File: src/rtl/ddr_cmd_scheduler.sv
//------------------------------------------------------------------------------
// Module   : ddr_cmd_scheduler
// Purpose  : DDR3 command scheduler with bank tracking, timing counters and
//            periodic refresh. Define DDR_SCHED_AUTO_PRE_EN for a closed-page policy.
// Revision : 1.0
//------------------------------------------------------------------------------
`default_nettype none

module ddr_cmd_scheduler #(
    parameter int ROW_W  = 14,
    parameter int BA_W   = 3,
    parameter int COL_W  = 10,
    parameter int T_INIT = 200,
    parameter int T_RCD  = 5,
    parameter int T_RP   = 5,
    parameter int T_RAS  = 15,
    parameter int T_CCD  = 4,
    parameter int T_RFC  = 64,
    parameter int T_REFI = 3120
) (
    input  logic             ck_t,
    input  logic             reset_n,
    input  logic             req_valid,
    output logic             req_ready,
    input  logic             req_write,
    input  logic [BA_W-1:0]  req_ba,
    input  logic [ROW_W-1:0] req_row,
    input  logic [COL_W-1:0] req_col,
    output logic             cke,
    output logic             cs_n,
    output logic             ras_n,
    output logic             cas_n,
    output logic             we_n,
    output logic [ROW_W-1:0] a,
    output logic [BA_W-1:0]  ba,
    output logic             odt,
    output logic             rd_issue,
    output logic             wr_issue,
    output logic             init_done
);

    localparam int NBANK = 2 ** BA_W;
    localparam int TW    = 16;

    // {cs_n, ras_n, cas_n, we_n}
    localparam logic [3:0] CMD_DES = 4'b1111;
    localparam logic [3:0] CMD_NOP = 4'b0111;
    localparam logic [3:0] CMD_ACT = 4'b0011;
    localparam logic [3:0] CMD_RD  = 4'b0101;
    localparam logic [3:0] CMD_WR  = 4'b0100;
    localparam logic [3:0] CMD_PRE = 4'b0010;
    localparam logic [3:0] CMD_REF = 4'b0001;

    typedef enum logic [3:0] {
        S_INIT, S_IDLE, S_PRE, S_WAIT_RP, S_ACT,
        S_WAIT_RCD, S_RW, S_PREA, S_REF, S_WAIT_RFC
    } state_t;

    state_t             state_q, state_d, st;
    logic [TW-1:0]      init_cnt_q, init_cnt_d;
    logic [TW-1:0]      refi_q, refi_d;
    logic               ref_pend_q, ref_pend_d;
    logic               ref_path_q, ref_path_d;
    logic [TW-1:0]      trcd_q, trcd_d, trp_q, trp_d, tras_q, tras_d;
    logic [TW-1:0]      tccd_q, tccd_d, trfc_q, trfc_d;
    logic [1:0]         odt_cnt_q, odt_cnt_d;
    logic [NBANK-1:0]   bank_open_q, bank_open_d;
    logic [ROW_W-1:0]   open_row_q [NBANK];
    logic [ROW_W-1:0]   open_row_d [NBANK];
    logic               lat_write_q, lat_write_d;
    logic [BA_W-1:0]    lat_ba_q, lat_ba_d;
    logic [ROW_W-1:0]   lat_row_q, lat_row_d;
    logic [COL_W-1:0]   lat_col_q, lat_col_d;
    logic [3:0]         cmd_q, cmd_d;
    logic [ROW_W-1:0]   a_q, a_d;
    logic [BA_W-1:0]    ba_q, ba_d;
    logic               cke_q, cke_d, odt_q, odt_d;
    logic               rd_issue_q, rd_issue_d, wr_issue_q, wr_issue_d;
    logic               init_done_q, init_done_d, req_ready_q, req_ready_d;

    logic               hs, cur_write;
    logic [BA_W-1:0]    cur_ba;
    logic [ROW_W-1:0]   cur_row;
    logic [COL_W-1:0]   cur_col;

    function automatic logic [TW-1:0] dec(input logic [TW-1:0] t);
        return (t == '0) ? t : t - TW'(1);
    endfunction

    // A timer loaded at command cycle C reads 1 in cycle C+T-1, so a command
    // decided then lands on the bus exactly T cycles after the earlier one.
    function automatic logic expired(input logic [TW-1:0] t);
        return t <= TW'(1);
    endfunction

    always_comb begin
        hs          = req_valid & req_ready_q;
        cur_write   = hs ? req_write : lat_write_q;
        cur_ba      = hs ? req_ba    : lat_ba_q;
        cur_row     = hs ? req_row   : lat_row_q;
        cur_col     = hs ? req_col   : lat_col_q;

        state_d     = state_q;
        init_cnt_d  = init_cnt_q;
        refi_d      = refi_q;
        ref_pend_d  = ref_pend_q;
        ref_path_d  = ref_path_q;
        trcd_d      = dec(trcd_q);
        trp_d       = dec(trp_q);
        tras_d      = dec(tras_q);
        tccd_d      = dec(tccd_q);
        trfc_d      = dec(trfc_q);
        bank_open_d = bank_open_q;
        open_row_d  = open_row_q;
        lat_write_d = cur_write;
        lat_ba_d    = cur_ba;
        lat_row_d   = cur_row;
        lat_col_d   = cur_col;
        cmd_d       = CMD_NOP;
        a_d         = '0;
        ba_d        = '0;
        cke_d       = cke_q;
        init_done_d = init_done_q;
        rd_issue_d  = 1'b0;
        wr_issue_d  = 1'b0;
        odt_d       = (odt_cnt_q != 2'd0);
        odt_cnt_d   = (odt_cnt_q != 2'd0) ? odt_cnt_q - 2'd1 : 2'd0;

        // Resolve waiting states that are ready this cycle so the command
        // goes out on the very next bus cycle.
        st = state_q;
        if (st == S_IDLE) begin
            if (ref_pend_q)
                st = (|bank_open_q) ? S_PREA : S_REF;
            else if (hs) begin
                if (!bank_open_q[req_ba])
                    st = S_ACT;
                else if (open_row_q[req_ba] == req_row)
                    st = S_RW;
                else
                    st = S_PRE;
            end
        end
        if (st == S_WAIT_RP && expired(trp_q))
            st = ref_path_q ? S_REF : S_ACT;
        if (st == S_WAIT_RCD && expired(trcd_q))
            st = S_RW;
        state_d = st;

        case (st)
            S_INIT: begin
                cmd_d = CMD_DES;
                if (init_cnt_q == TW'(T_INIT - 1)) begin
                    state_d     = S_IDLE;
                    cke_d       = 1'b1;
                    init_done_d = 1'b1;
                    cmd_d       = CMD_NOP;
                end else begin
                    init_cnt_d = init_cnt_q + TW'(1);
                end
            end
            S_PRE: begin
                if (expired(tras_q)) begin
                    cmd_d               = CMD_PRE;
                    ba_d                = cur_ba;
                    bank_open_d[cur_ba] = 1'b0;
                    trp_d               = TW'(T_RP);
                    state_d             = S_WAIT_RP;
                end
            end
            S_ACT: begin
                if (expired(trp_q)) begin
                    cmd_d               = CMD_ACT;
                    a_d                 = cur_row;
                    ba_d                = cur_ba;
                    bank_open_d[cur_ba] = 1'b1;
                    open_row_d[cur_ba]  = cur_row;
                    trcd_d              = TW'(T_RCD);
                    tras_d              = TW'(T_RAS);
                    state_d             = S_WAIT_RCD;
                end
            end
            S_RW: begin
                if (expired(tccd_q)) begin
                    cmd_d              = cur_write ? CMD_WR : CMD_RD;
                    a_d[COL_W-1:0]     = cur_col;
                    ba_d               = cur_ba;
`ifdef DDR_SCHED_AUTO_PRE_EN
                    a_d[10]             = 1'b1;
                    bank_open_d[cur_ba] = 1'b0;
                    trp_d               = TW'(T_RP + T_CCD);
`else
                    a_d[10]             = 1'b0;
`endif
                    tccd_d             = TW'(T_CCD);
                    rd_issue_d         = ~cur_write;
                    wr_issue_d         = cur_write;
                    if (cur_write) begin
                        odt_d     = 1'b1;
                        odt_cnt_d = 2'd3;
                    end
                    state_d            = S_IDLE;
                end
            end
            S_PREA: begin
                if (expired(tras_q)) begin
                    cmd_d       = CMD_PRE;
                    a_d[10]     = 1'b1;
                    bank_open_d = '0;
                    trp_d       = TW'(T_RP);
                    ref_path_d  = 1'b1;
                    state_d     = S_WAIT_RP;
                end
            end
            S_REF: begin
                if (expired(trp_q)) begin
                    cmd_d      = CMD_REF;
                    trfc_d     = TW'(T_RFC);
                    ref_pend_d = 1'b0;
                    ref_path_d = 1'b0;
                    state_d    = S_WAIT_RFC;
                end
            end
            S_WAIT_RFC: begin
                if (expired(trfc_q))
                    state_d = S_IDLE;
            end
            default: ;
        endcase

        // Evaluated after the REF clear so an expiry in the same cycle is kept.
        if (state_q != S_INIT) begin
            if (refi_q == '0) begin
                ref_pend_d = 1'b1;
                refi_d     = TW'(T_REFI);
            end else begin
                refi_d = refi_q - TW'(1);
            end
        end

        req_ready_d = (state_d == S_IDLE) && !ref_pend_d && !hs;
    end

    always_ff @(posedge ck_t or negedge reset_n) begin
        if (!reset_n) begin
            state_q     <= S_INIT;
            init_cnt_q  <= '0;
            refi_q      <= TW'(T_REFI);
            ref_pend_q  <= 1'b0;
            ref_path_q  <= 1'b0;
            trcd_q      <= '0;
            trp_q       <= '0;
            tras_q      <= '0;
            tccd_q      <= '0;
            trfc_q      <= '0;
            odt_cnt_q   <= '0;
            bank_open_q <= '0;
            open_row_q  <= '{default: '0};
            lat_write_q <= 1'b0;
            lat_ba_q    <= '0;
            lat_row_q   <= '0;
            lat_col_q   <= '0;
            cmd_q       <= CMD_DES;
            a_q         <= '0;
            ba_q        <= '0;
            cke_q       <= 1'b0;
            odt_q       <= 1'b0;
            rd_issue_q  <= 1'b0;
            wr_issue_q  <= 1'b0;
            init_done_q <= 1'b0;
            req_ready_q <= 1'b0;
        end else begin
            state_q     <= state_d;
            init_cnt_q  <= init_cnt_d;
            refi_q      <= refi_d;
            ref_pend_q  <= ref_pend_d;
            ref_path_q  <= ref_path_d;
            trcd_q      <= trcd_d;
            trp_q       <= trp_d;
            tras_q      <= tras_d;
            tccd_q      <= tccd_d;
            trfc_q      <= trfc_d;
            odt_cnt_q   <= odt_cnt_d;
            bank_open_q <= bank_open_d;
            open_row_q  <= open_row_d;
            lat_write_q <= lat_write_d;
            lat_ba_q    <= lat_ba_d;
            lat_row_q   <= lat_row_d;
            lat_col_q   <= lat_col_d;
            cmd_q       <= cmd_d;
            a_q         <= a_d;
            ba_q        <= ba_d;
            cke_q       <= cke_d;
            odt_q       <= odt_d;
            rd_issue_q  <= rd_issue_d;
            wr_issue_q  <= wr_issue_d;
            init_done_q <= init_done_d;
            req_ready_q <= req_ready_d;
        end
    end

    assign {cs_n, ras_n, cas_n, we_n} = cmd_q;
    assign a         = a_q;
    assign ba        = ba_q;
    assign cke       = cke_q;
    assign odt       = odt_q;
    assign rd_issue  = rd_issue_q;
    assign wr_issue  = wr_issue_q;
    assign init_done = init_done_q;
    assign req_ready = req_ready_q;

endmodule

`default_nettype wire

File: config.mk
export PLATFORM = ihp-sg13g2
export DESIGN_NAME = ddr_cmd_scheduler
export DESIGN_NICKNAME = d
export VERILOG_FILES = /design/src/rtl/ddr_cmd_scheduler.sv
export SDC_FILE = /design/constraint.sdc
export NUM_CORES = 1
export LEC_CHECK = 0
export ABC_AREA = 1
export BUFFER_PORTS_ARGS = -buffer_cell sg13g2_buf_2
export CAP_MARGIN = 15
export CORE_UTILIZATION = 27
export CTS_CLUSTER_SIZE = 7
export DETAILED_ROUTE_END_ITERATION = 8
export SYNTH_ARGS = -nofsm -noshare
export SYNTH_HDL_FRONTEND = slang
export SYNTH_SLANG_ARGS = --single-unit
File: constraint.sdc
create_clock -name ck_t -period 2.5 [get_ports ck_t]
set_clock_uncertainty 0.05 [all_clocks]
set_input_delay 0 -clock ck_t [delete_from_list [all_inputs] [get_ports ck_t]]
set_output_delay 0 -clock ck_t [all_outputs]
set_load 0.05 [all_outputs]
==> results of run 1 <==
where the power goes:
group | switching [mW] | total, mW | internal [mW]
registers | 0 | 6.05 | 6.05
clock network | 1.51 | 4.82 | 3.31
logic | 0.163 | 0.254 | 0.0913
total | 1.67 | 11.1 | 9.45
what timing repair did:
item                       in CTS  in global routing
setup buffers                   0                 11
setup endpoints to repair       0                102
resized for setup               0                 14
hold buffers                   22                  0
hold endpoints to repair       37                  0
flip-flops by register name, indices dropped and copies added, names as in the netlist, 2 cells and up:
register     flops
lat_row_q       14
a               14
trfc_q          16
refi_q          16
init_cnt_q      16
ba               3
bank_open_q      8
open_row_q     112
tras_q          16
trp_q           16
lat_ba_q         3
trcd_q          16
tccd_q          16
lat_col_q       10
state_q          4
odt_cnt_q        2
cmd_q            4
cell usage in the layout, fill, tap and decap left out, types with 2 or more instances in the layout:
cell	netlist	final
xnor2_1	23	23
inv_2	17	18
buf_4	8	12
a21oi_2	5	5
inv_1	232	231
and4_1	3	3
and3_1	4	4
inv_4	4	4
nor2b_2	3	3
nand2b_1	13	13
buf_16	8	57
nor2b_1	7	7
nor2_2	26	28
dfrbpq_1	294	294
or2_1	2	2
dlygate4sd3_1	0	22
a21o_1	2	2
nand2_2	30	34
nor2_1	140	138
nand4_1	11	11
nand3_1	124	124
a22oi_1	4	4
buf_8	15	12
nand2_1	356	352
nor4_1	17	17
mux2_1	31	31
nand2b_2	2	2
a21oi_1	89	89
buf_2	27	83
buf_1	9	134
o21ai_1	145	145
a221oi_1	5	5
xor2_1	6	6
nor3_1	12	12
worst max-delay path, stage by stage (launching register included):
cell and delay (ps):
dfrbpq_1 190, nor4_2 180, nand4_1 190, a21oi_2 180
nand3_1 130, nor2_2 110, nand3_1 150, o21ai_1 120
buf_1 140, buf_1 120, nand3_1 180, nand2_1 100
nand3_1 80, nor3_1 130, nand2_1 70, nor2_1 70
kinds of logic after synthesis:
kind of cell,synth area share
flops,0.543
xor+xnor,0.0159
mux,0.0212
buf+inv,0.0990
simple gates,0.233
compound gates,0.0881
final cells by class:
type | count | area share
clock buffer | 57 | 0.0847
inverter | 255 | 0.0486
multi-input combinational | 1065 | 0.312
sequential | 294 | 0.472
timing repair buffer | 263 | 0.0832
worst paths after layout:
path / start / end / cells past startpoint
max reg2reg: trp_q[4] / req_ready / 15
max in group asynchronous: reset_n / bank_open_q[2] / 6
max: trp_q[4] / req_ready / 15
min: req_row[4] / lat_row_q[4] / 5
min reg2reg: tccd_q[15] / tccd_q[15] / 2
min in group asynchronous: reset_n / tccd_q[15] / 2
metrics by stage:
stage          setup TNS [ps]  cells
3_5_place_dp            -1150   1844
5_1_grt                 -71.0   1934
3_3_place_gp             -269   1844
2_1_floorplan               0   1681
4_1_cts                     0   1923
6_report                    0   1934
routing by layer:
metal | vias to the layer above | GRT usage | part of all wire
Metal1 | 6080 | - | -
Metal2 | 5252 | 0.128 | 0.53
Metal3 | 168 | 0.0838 | 0.44
Metal4 | 2 | 0.000798 | 0.021
Metal5 | - | 0 | 0.00043
==> impl_metrics.json, run 1 <==
{
  "firstDrtPassIters": 4,
  "finalHoldViolCount": 0,
  "hold_path_class": "in2reg",
  "post-route-util": 0.315,
  "core-area_um2": 97000,
  "layout-drive-gt1-share": 0.135,
  "setup_ws_ps": 180,
  "ys_warn_count": 1,
  "placed_area_um2": 27500,
  "wl_metal4_um": 1030,
  "dr_total_vias": 11500,
  "worst_setup_path_start_kind": "flop",
  "avgSynthCellArea_um2": 15.8,
  "dp_hpwl_um": 36800,
  "p_leak_nw": 4340,
  "synth_fp_nets": 1712,
  "regArea_um2": 14400,
  "rows": 82,
  "htreeDepth": 3,
  "ys_types": 40,
  "synthesis.area_um2": 26500,
  "cts_tree": "built",
  "critPathMaxFanout": 5,
  "clkSinkCount": 294,
  "yosysTopAreaCellShare": 0.543,
  "antenna_found_initial": 0,
  "fin_area_um2": 30500,
  "synthCells": 1681,
  "nWellTaps": 0,
  "synthToLayoutAreaGrowth_pct": 15.1,
  "irDropWorstVdd_mv": 19.1,
  "p_total_mw": 11.1,
  "ctsRootBufferMaster": "buf_16",
  "num-nets-final": 1961,
  "grt_max_degree": 9,
  "drv_slew": 0,
  "power_density_nw_per_um2": 364,
  "grt_pass1_vias": 11700,
  "end_kind": "flop",
  "fmax_mhz": 431,
  "yosysMostFrequentCell": "nand2_1",
  "critPathRequiredTime_ps": 2590,
  "track_usage": 0.0521,
  "drtAntennaViolNets": 0,
  "wl_metal3_um": 21800,
  "worstSetupPathType": "reg2reg",
  "die-height_um": 348,
  "first_iter_violations": 569,
  "via_per_inst": 5.95,
  "clockBufferDepth": 3,
  "yosys-top-cells-count": "356 x nand2_1, 294 x dfrbpq_1, 232 x inv_1",
  "ys_seq_elements": 294,
  "place_congestion": 0.469,
  "synthFlopType": "dfrbpq_1",
  "fill_cells": 6318,
  "seq_area_frac_synth": 0.543,
  "grt_pass1_wl_um": 76900,
  "run_status": "complete, no violations",
  "die_area_um2": 121000,
  "path_clk_slew_ps": 20,
  "io_pins": 58,
  "drc": 0,
  "start_util": 0.274,
  "clkLatencyLatePin_ps": 280,
  "drv_cap": 0,
  "tightest_slew_ps": 300,
  "post-route-period-util": 0.928,
  "dieWidth_um": 348,
  "slew_headroom": 0.880,
  "port_buffers": 57,
  "grt-ovfl-total": 0,
  "setup_viol": 0,
  "rrSetupSlack_ps": 180,
  "multi_input_area_um2": 9530,
  "finalCriticalPeriod_ps": 2320,
  "wire_per_inst_um": 25.3,
  "cts_buffers": 51,
  "drt-total-wl_um": 49000,
  "pre_cts_ws_ps": -86.4,
  "crit_arrival_ps": 2410,
  "ys_top_cells_by_area": "dfrbpq_1 54%, nand2_1 9.7%, o21ai_1 5.0%, inv_1 4.8%, nand3_1 4.2%",
  "fanout_violations": 0,
  "synth_top_cell_by_area": "dfrbpq_1",
  "insertedDiodeCount": 0,
  "hold_ws_ps": 41.7,
  "wl_metal2_um": 26100
}
(Power assumes the default switching activity.)
==> run 2: changes to the inputs <==
--- a/config.mk
+++ b/config.mk
@@ -9,6 +9,7 @@
 export BUFFER_PORTS_ARGS = -buffer_cell sg13g2_buf_2
 export CAP_MARGIN = 15
 export CORE_UTILIZATION = 27
+export CTS_BUF_LIST = sg13g2_buf_8
 export CTS_CLUSTER_SIZE = 7
 export DETAILED_ROUTE_END_ITERATION = 8
 export SYNTH_ARGS = -nofsm -noshare
==> impl_metrics.json, run 2 (same netlist as run 1, synthesis figures left out) <==
{
  "wl_metal4_um": 1010,
  "dieWidth_um": 348,
  "drtAntennaViolNets": 0,
  "worstSetupPathType": "reg2reg",
  "critPathRequiredTime_ps": 2610,
  "wl_metal3_um": 21600,
  "setup_viol": 0,
  "ctsRootBufferMaster": "buf_8",
  "firstDrtPassIters": 4,
  "grt_pass1_vias": 11700,
  "post-route-period-util": 0.920,
  "path_clk_slew_ps": 30,
  "antenna_found_initial": 0,
  "insertedDiodeCount": 0,
  "core-area_um2": 97000,
  "clkLatencyLatePin_ps": 310,
  "layout-drive-gt1-share": 0.136,
  "layout.cells.most_common": "nand2_1",
  "irDropWorstVdd_mv": 4.21,
  "highest_layer": "Metal4",
  "p_leak_nw": 4370,
  "rows": 82,
  "via_per_inst": 5.93,
  "finalHoldViolCount": 0,
  "drv_cap": 0,
  "cts_buffers": 52,
  "fmax_mhz": 435,
  "largest_register_ffs": 112,
  "worst_setup_path_start_kind": "flop",
  "wl_metal2_um": 26000,
  "crit_arrival_ps": 2410,
  "post-route-util": 0.303,
  "clkSinkCount": 294,
  "track_usage": 0.0517,
  "dp_hpwl_um": 36800,
  "htreeDepth": 3,
  "slew_headroom": 0.880,
  "nWellTaps": 0,
  "critPathMaxFanout": 8,
  "min_path_cells": 5,
  "drv_slew": 0,
  "end_kind": "flop",
  "die-height_um": 348,
  "synthToLayoutAreaGrowth_pct": 10.6,
  "fanout_violations": 0,
  "grt-ovfl-total": 0,
  "dr_total_vias": 11500,
  "tightest_slew_ps": 302,
  "rrSetupSlack_ps": 200,
  "grt_pass1_wl_um": 76400,
  "final_cell_mix": "353 x nand2_1, 294 x dfrbpq_1, 232 x inv_1",
  "final_cell_count_no_fill": 1937,
  "start_util": 0.274,
  "r2r-end": "open_row_q[91]",
  "run_status": "complete, no violations",
  "placed_cells": 1844,
  "hold_path_end": "lat_row_q[6]",
  "clockBufferDepth": 3,
  "worstRegToRegCells": 18,
  "io_pins": 58,
  "cp-startpoint": "trp_q[4]",
  "hold_path_class": "in2reg",
  "hold_ws_ps": 17.8,
  "wire_per_inst_um": 25.1,
  "fill_cells": 6457,
  "first_iter_violations": 574,
  "grt_max_degree": 9,
  "r2r_start": "trp_q[4]",
  "power_density_nw_per_um2": 315,
  "drc": 0,
  "num-nets-final": 1963,
  "place_congestion": 0.469,
  "worstHoldStart": "req_row[6]",
  "finalCriticalPeriod_ps": 2300,
  "drt-total-wl_um": 48600,
  "max_flop_register": "open_row_q",
  "pre_cts_ws_ps": -86.4,
  "cts_tree": "built",
  "die_area_um2": 121000,
  "setup_ws_ps": 201,
  "port_buffers": 57
}
## run 2: area by class of cell
cell class                 instances  area (um2)  share of cell area
multi-input combinational       1065        9520               0.324
sequential                       294       14400               0.491
inverter                         255        1480              0.0505
timing repair buffer             264        2560              0.0873
clock inverter                     1        10.9            0.000371
clock buffer                      58        1370              0.0466
## run 2: how the worst max path moves through the flow
stage	end	slack, ps	cells after the start
after floorplan	open_row_q[77]	350	21
after global placement	open_row_q[64]	-40	26
after detailed placement	open_row_q[57]	-90	26
after CTS	open_row_q[67]	80	16
after global routing	trcd_q[6]	-9	31
final	open_row_q[91]	200	18
## run 2: worst max-delay path, stage by stage (launching register included)
cell	delay, ps
dfrbpq_1	190
nor4_2	180
nand4_1	210
a21oi_2	170
nand3_1	130
nor2_2	110
nand2_1	60
nand3_1	90
inv_4	50
nor2b_2	100
nand2_2	100
inv_4	60
nand2_2	70
buf_4	110
nor2_1	90
buf_8	130
buf_2	140
nand2_1	70
o21ai_1	50
## run 2: power breakdown
group          internal [mW]  switching, mW
combinational         0.0922          0.162
sequential              6.04              0
clock                   1.71           1.24
total                   7.84           1.40
## run 2: through the flow
| step | setup TNS (ps) | cell area [um2] | total power, mW |
|---|---|---|---|
| global route | -34.4 | 29300 | 9.47 |
| global placement | -269 | 27500 | 6.33 |
| detailed placement | -1150 | 27500 | 6.33 |
| finish | 0 | 29300 | 9.25 |
| CTS | 0 | 29200 | 9.28 |
| floorplan | 0 | 26500 | 6.23 |
## run 2: routing by layer
metal,vias up,GRT usage
Metal3,179,0.0833
Metal5,-,0
Metal2,5230,0.127
Metal4,0,0.000624
Metal1,6083,-
## run 2: repair_timing
action | CTS | global route
endpoints found under the setup margin | 0 | 113
endpoints found under the hold margin | 39 | 0
gates resized for setup | 0 | 14
setup buffers | 0 | 11
hold buffers | 23 | 0
==> run 3: changes to the inputs <==
==> constraint.sdc (replaced) <==
create_clock -name ck_t -period 2.5 [get_ports ck_t]
set_clock_uncertainty 0.05 [all_clocks]
set_input_delay 0.125 -clock ck_t [delete_from_list [all_inputs] [get_ports ck_t]]
set_output_delay 0.125 -clock ck_t [all_outputs]
set_load 0.05 [all_outputs]
==> impl_metrics.json, run 3 (same netlist as run 1, synthesis figures left out) <==
{
  "drtAntennaViolNets": 0,
  "dieWidth_um": 348,
  "path_clk_slew_ps": 30,
  "crit_arrival_ps": 2380,
  "grt_pass1_wl_um": 76800,
  "final_cell_mix": "353 x nand2_1, 294 x dfrbpq_1, 232 x inv_1",
  "cts_buffers": 52,
  "fmax_mhz": 445,
  "final_cell_count_no_fill": 1941,
  "post-route-util": 0.304,
  "max_flop_register": "open_row_q",
  "highest_layer": "Metal5",
  "hold_ws_ps": 41.1,
  "grt_max_degree": 9,
  "grt-ovfl-total": 0,
  "nWellTaps": 0,
  "min_path_cells": 3,
  "wl_metal3_um": 21200,
  "power_density_nw_per_um2": 312,
  "insertedDiodeCount": 0,
  "finalCriticalPeriod_ps": 2250,
  "antenna_found_initial": 0,
  "clkSinkCount": 294,
  "dp_hpwl_um": 37000,
  "htreeDepth": 3,
  "p_total_mw": 9.21,
  "tightest_slew_ps": 257,
  "layout-drive-gt1-share": 0.147,
  "rows": 82,
  "wire_per_inst_um": 24.9,
  "ctsRootBufferMaster": "buf_8",
  "hold_path_class": "in2reg",
  "drc": 0,
  "r2r_start": "trcd_q[0]",
  "drt-total-wl_um": 48400,
  "dr_total_vias": 11500,
  "worstSetupPathType": "reg2reg",
  "placed_cells": 1863,
  "critical_path.most_common_cell": "inv_2",
  "p_leak_nw": 4370,
  "crit_slowest_cell": "dfrbpq_1",
  "wl_metal4_um": 1070,
  "num-nets-final": 1966,
  "clkLatencyLatePin_ps": 310,
  "fanout_violations": 0,
  "core-area_um2": 97000,
  "die-height_um": 348,
  "firstDrtPassIters": 5,
  "port_buffers": 57,
  "finalHoldViolCount": 0,
  "end_kind": "flop",
  "cp-startpoint": "trcd_q[0]",
  "post-route-period-util": 0.899,
  "cts_tree": "built",
  "worstHoldStart": "req_write",
  "clockBufferDepth": 3,
  "cpPeakStageDelay_ps": 200,
  "via_per_inst": 5.92,
  "run_status": "complete, no violations",
  "slew_headroom": 0.898,
  "drv_cap": 0,
  "layout.cells.most_common": "nand2_1",
  "drv_slew": 0,
  "largest_register_ffs": 112,
  "worst_setup_path_start_kind": "flop",
  "setup_viol": 0,
  "grt_pass1_vias": 11700,
  "worstRegToRegCells": 31,
  "start_util": 0.274,
  "critPathRequiredTime_ps": 2630,
  "place_congestion": 0.448,
  "critPathMaxFanout": 5,
  "first_iter_violations": 478,
  "synthToLayoutAreaGrowth_pct": 11.2,
  "die_area_um2": 121000,
  "track_usage": 0.0521,
  "io_pins": 58,
  "wl_metal2_um": 26100,
  "irDropWorstVdd_mv": 13.4
}
## run 3: routing by layer
layer / vias up / global-route usage
Metal5: - / 0
Metal4: 2 / 0.000902
Metal3: 176 / 0.0833
Metal2: 5207 / 0.128
Metal1: 6097 / -
## run 3: final cells by class
cell class / instances / area [um2]
multi-input cells: 1065 / 9530
clock buffers: 57 / 1340
fillers: 6399 / 67500
clock inverters: 3 / 23.6
flip-flops and latches: 294 / 14400
repair buffers: 267 / 2710
inverters: 255 / 1480
## run 3: critical path: cells and delay by family (launching register included)
family,cells,cell delay (ps)
AOI/OAI and AO/OA,2,180
and+or+nand+nor,14,860
buffers and inverters,15,820
DFF,1,200
## run 3: final timing paths
check / slack (ps) / endpoint
setup / recovery: 250 / trcd_q[1]
hold / removal: 40 / lat_write_q
setup reg to reg: 250 / trcd_q[1]
hold reg to reg: 220 / tccd_q[0]
max in group asynchronous: 1510 / lat_col_q[4]
min in group asynchronous: 210 / wr_issue
## run 3: repair_timing
| item | in CTS | in global routing |
|---|---|---|
| endpoints found under the setup margin | 0 | 58 |
| gates resized for setup | 0 | 13 |
| endpoints found under the hold margin | 10 | 0 |
| hold buffers | 10 | 0 |
| setup buffers | 0 | 8 |
## run 3: report_power, final
group          switching, mW  internal (mW)
sequential                 0           6.04
clock                   1.24           1.68
combinational          0.160         0.0812
## run 3: per-stage QoR
| step | cell area (um2) | setup slack (ps) | setup TNS (ps) |
|---|---|---|---|
| global route | 29500 | -15.5 | -33.7 |
| floorplan | 26500 | 347 | 0 |
| detailed placement | 27900 | -112 | -6170 |
| global placement | 27900 | -61.1 | -874 |
| finish | 29500 | 252 | 0 |
| CTS | 29400 | 199 | 0 |
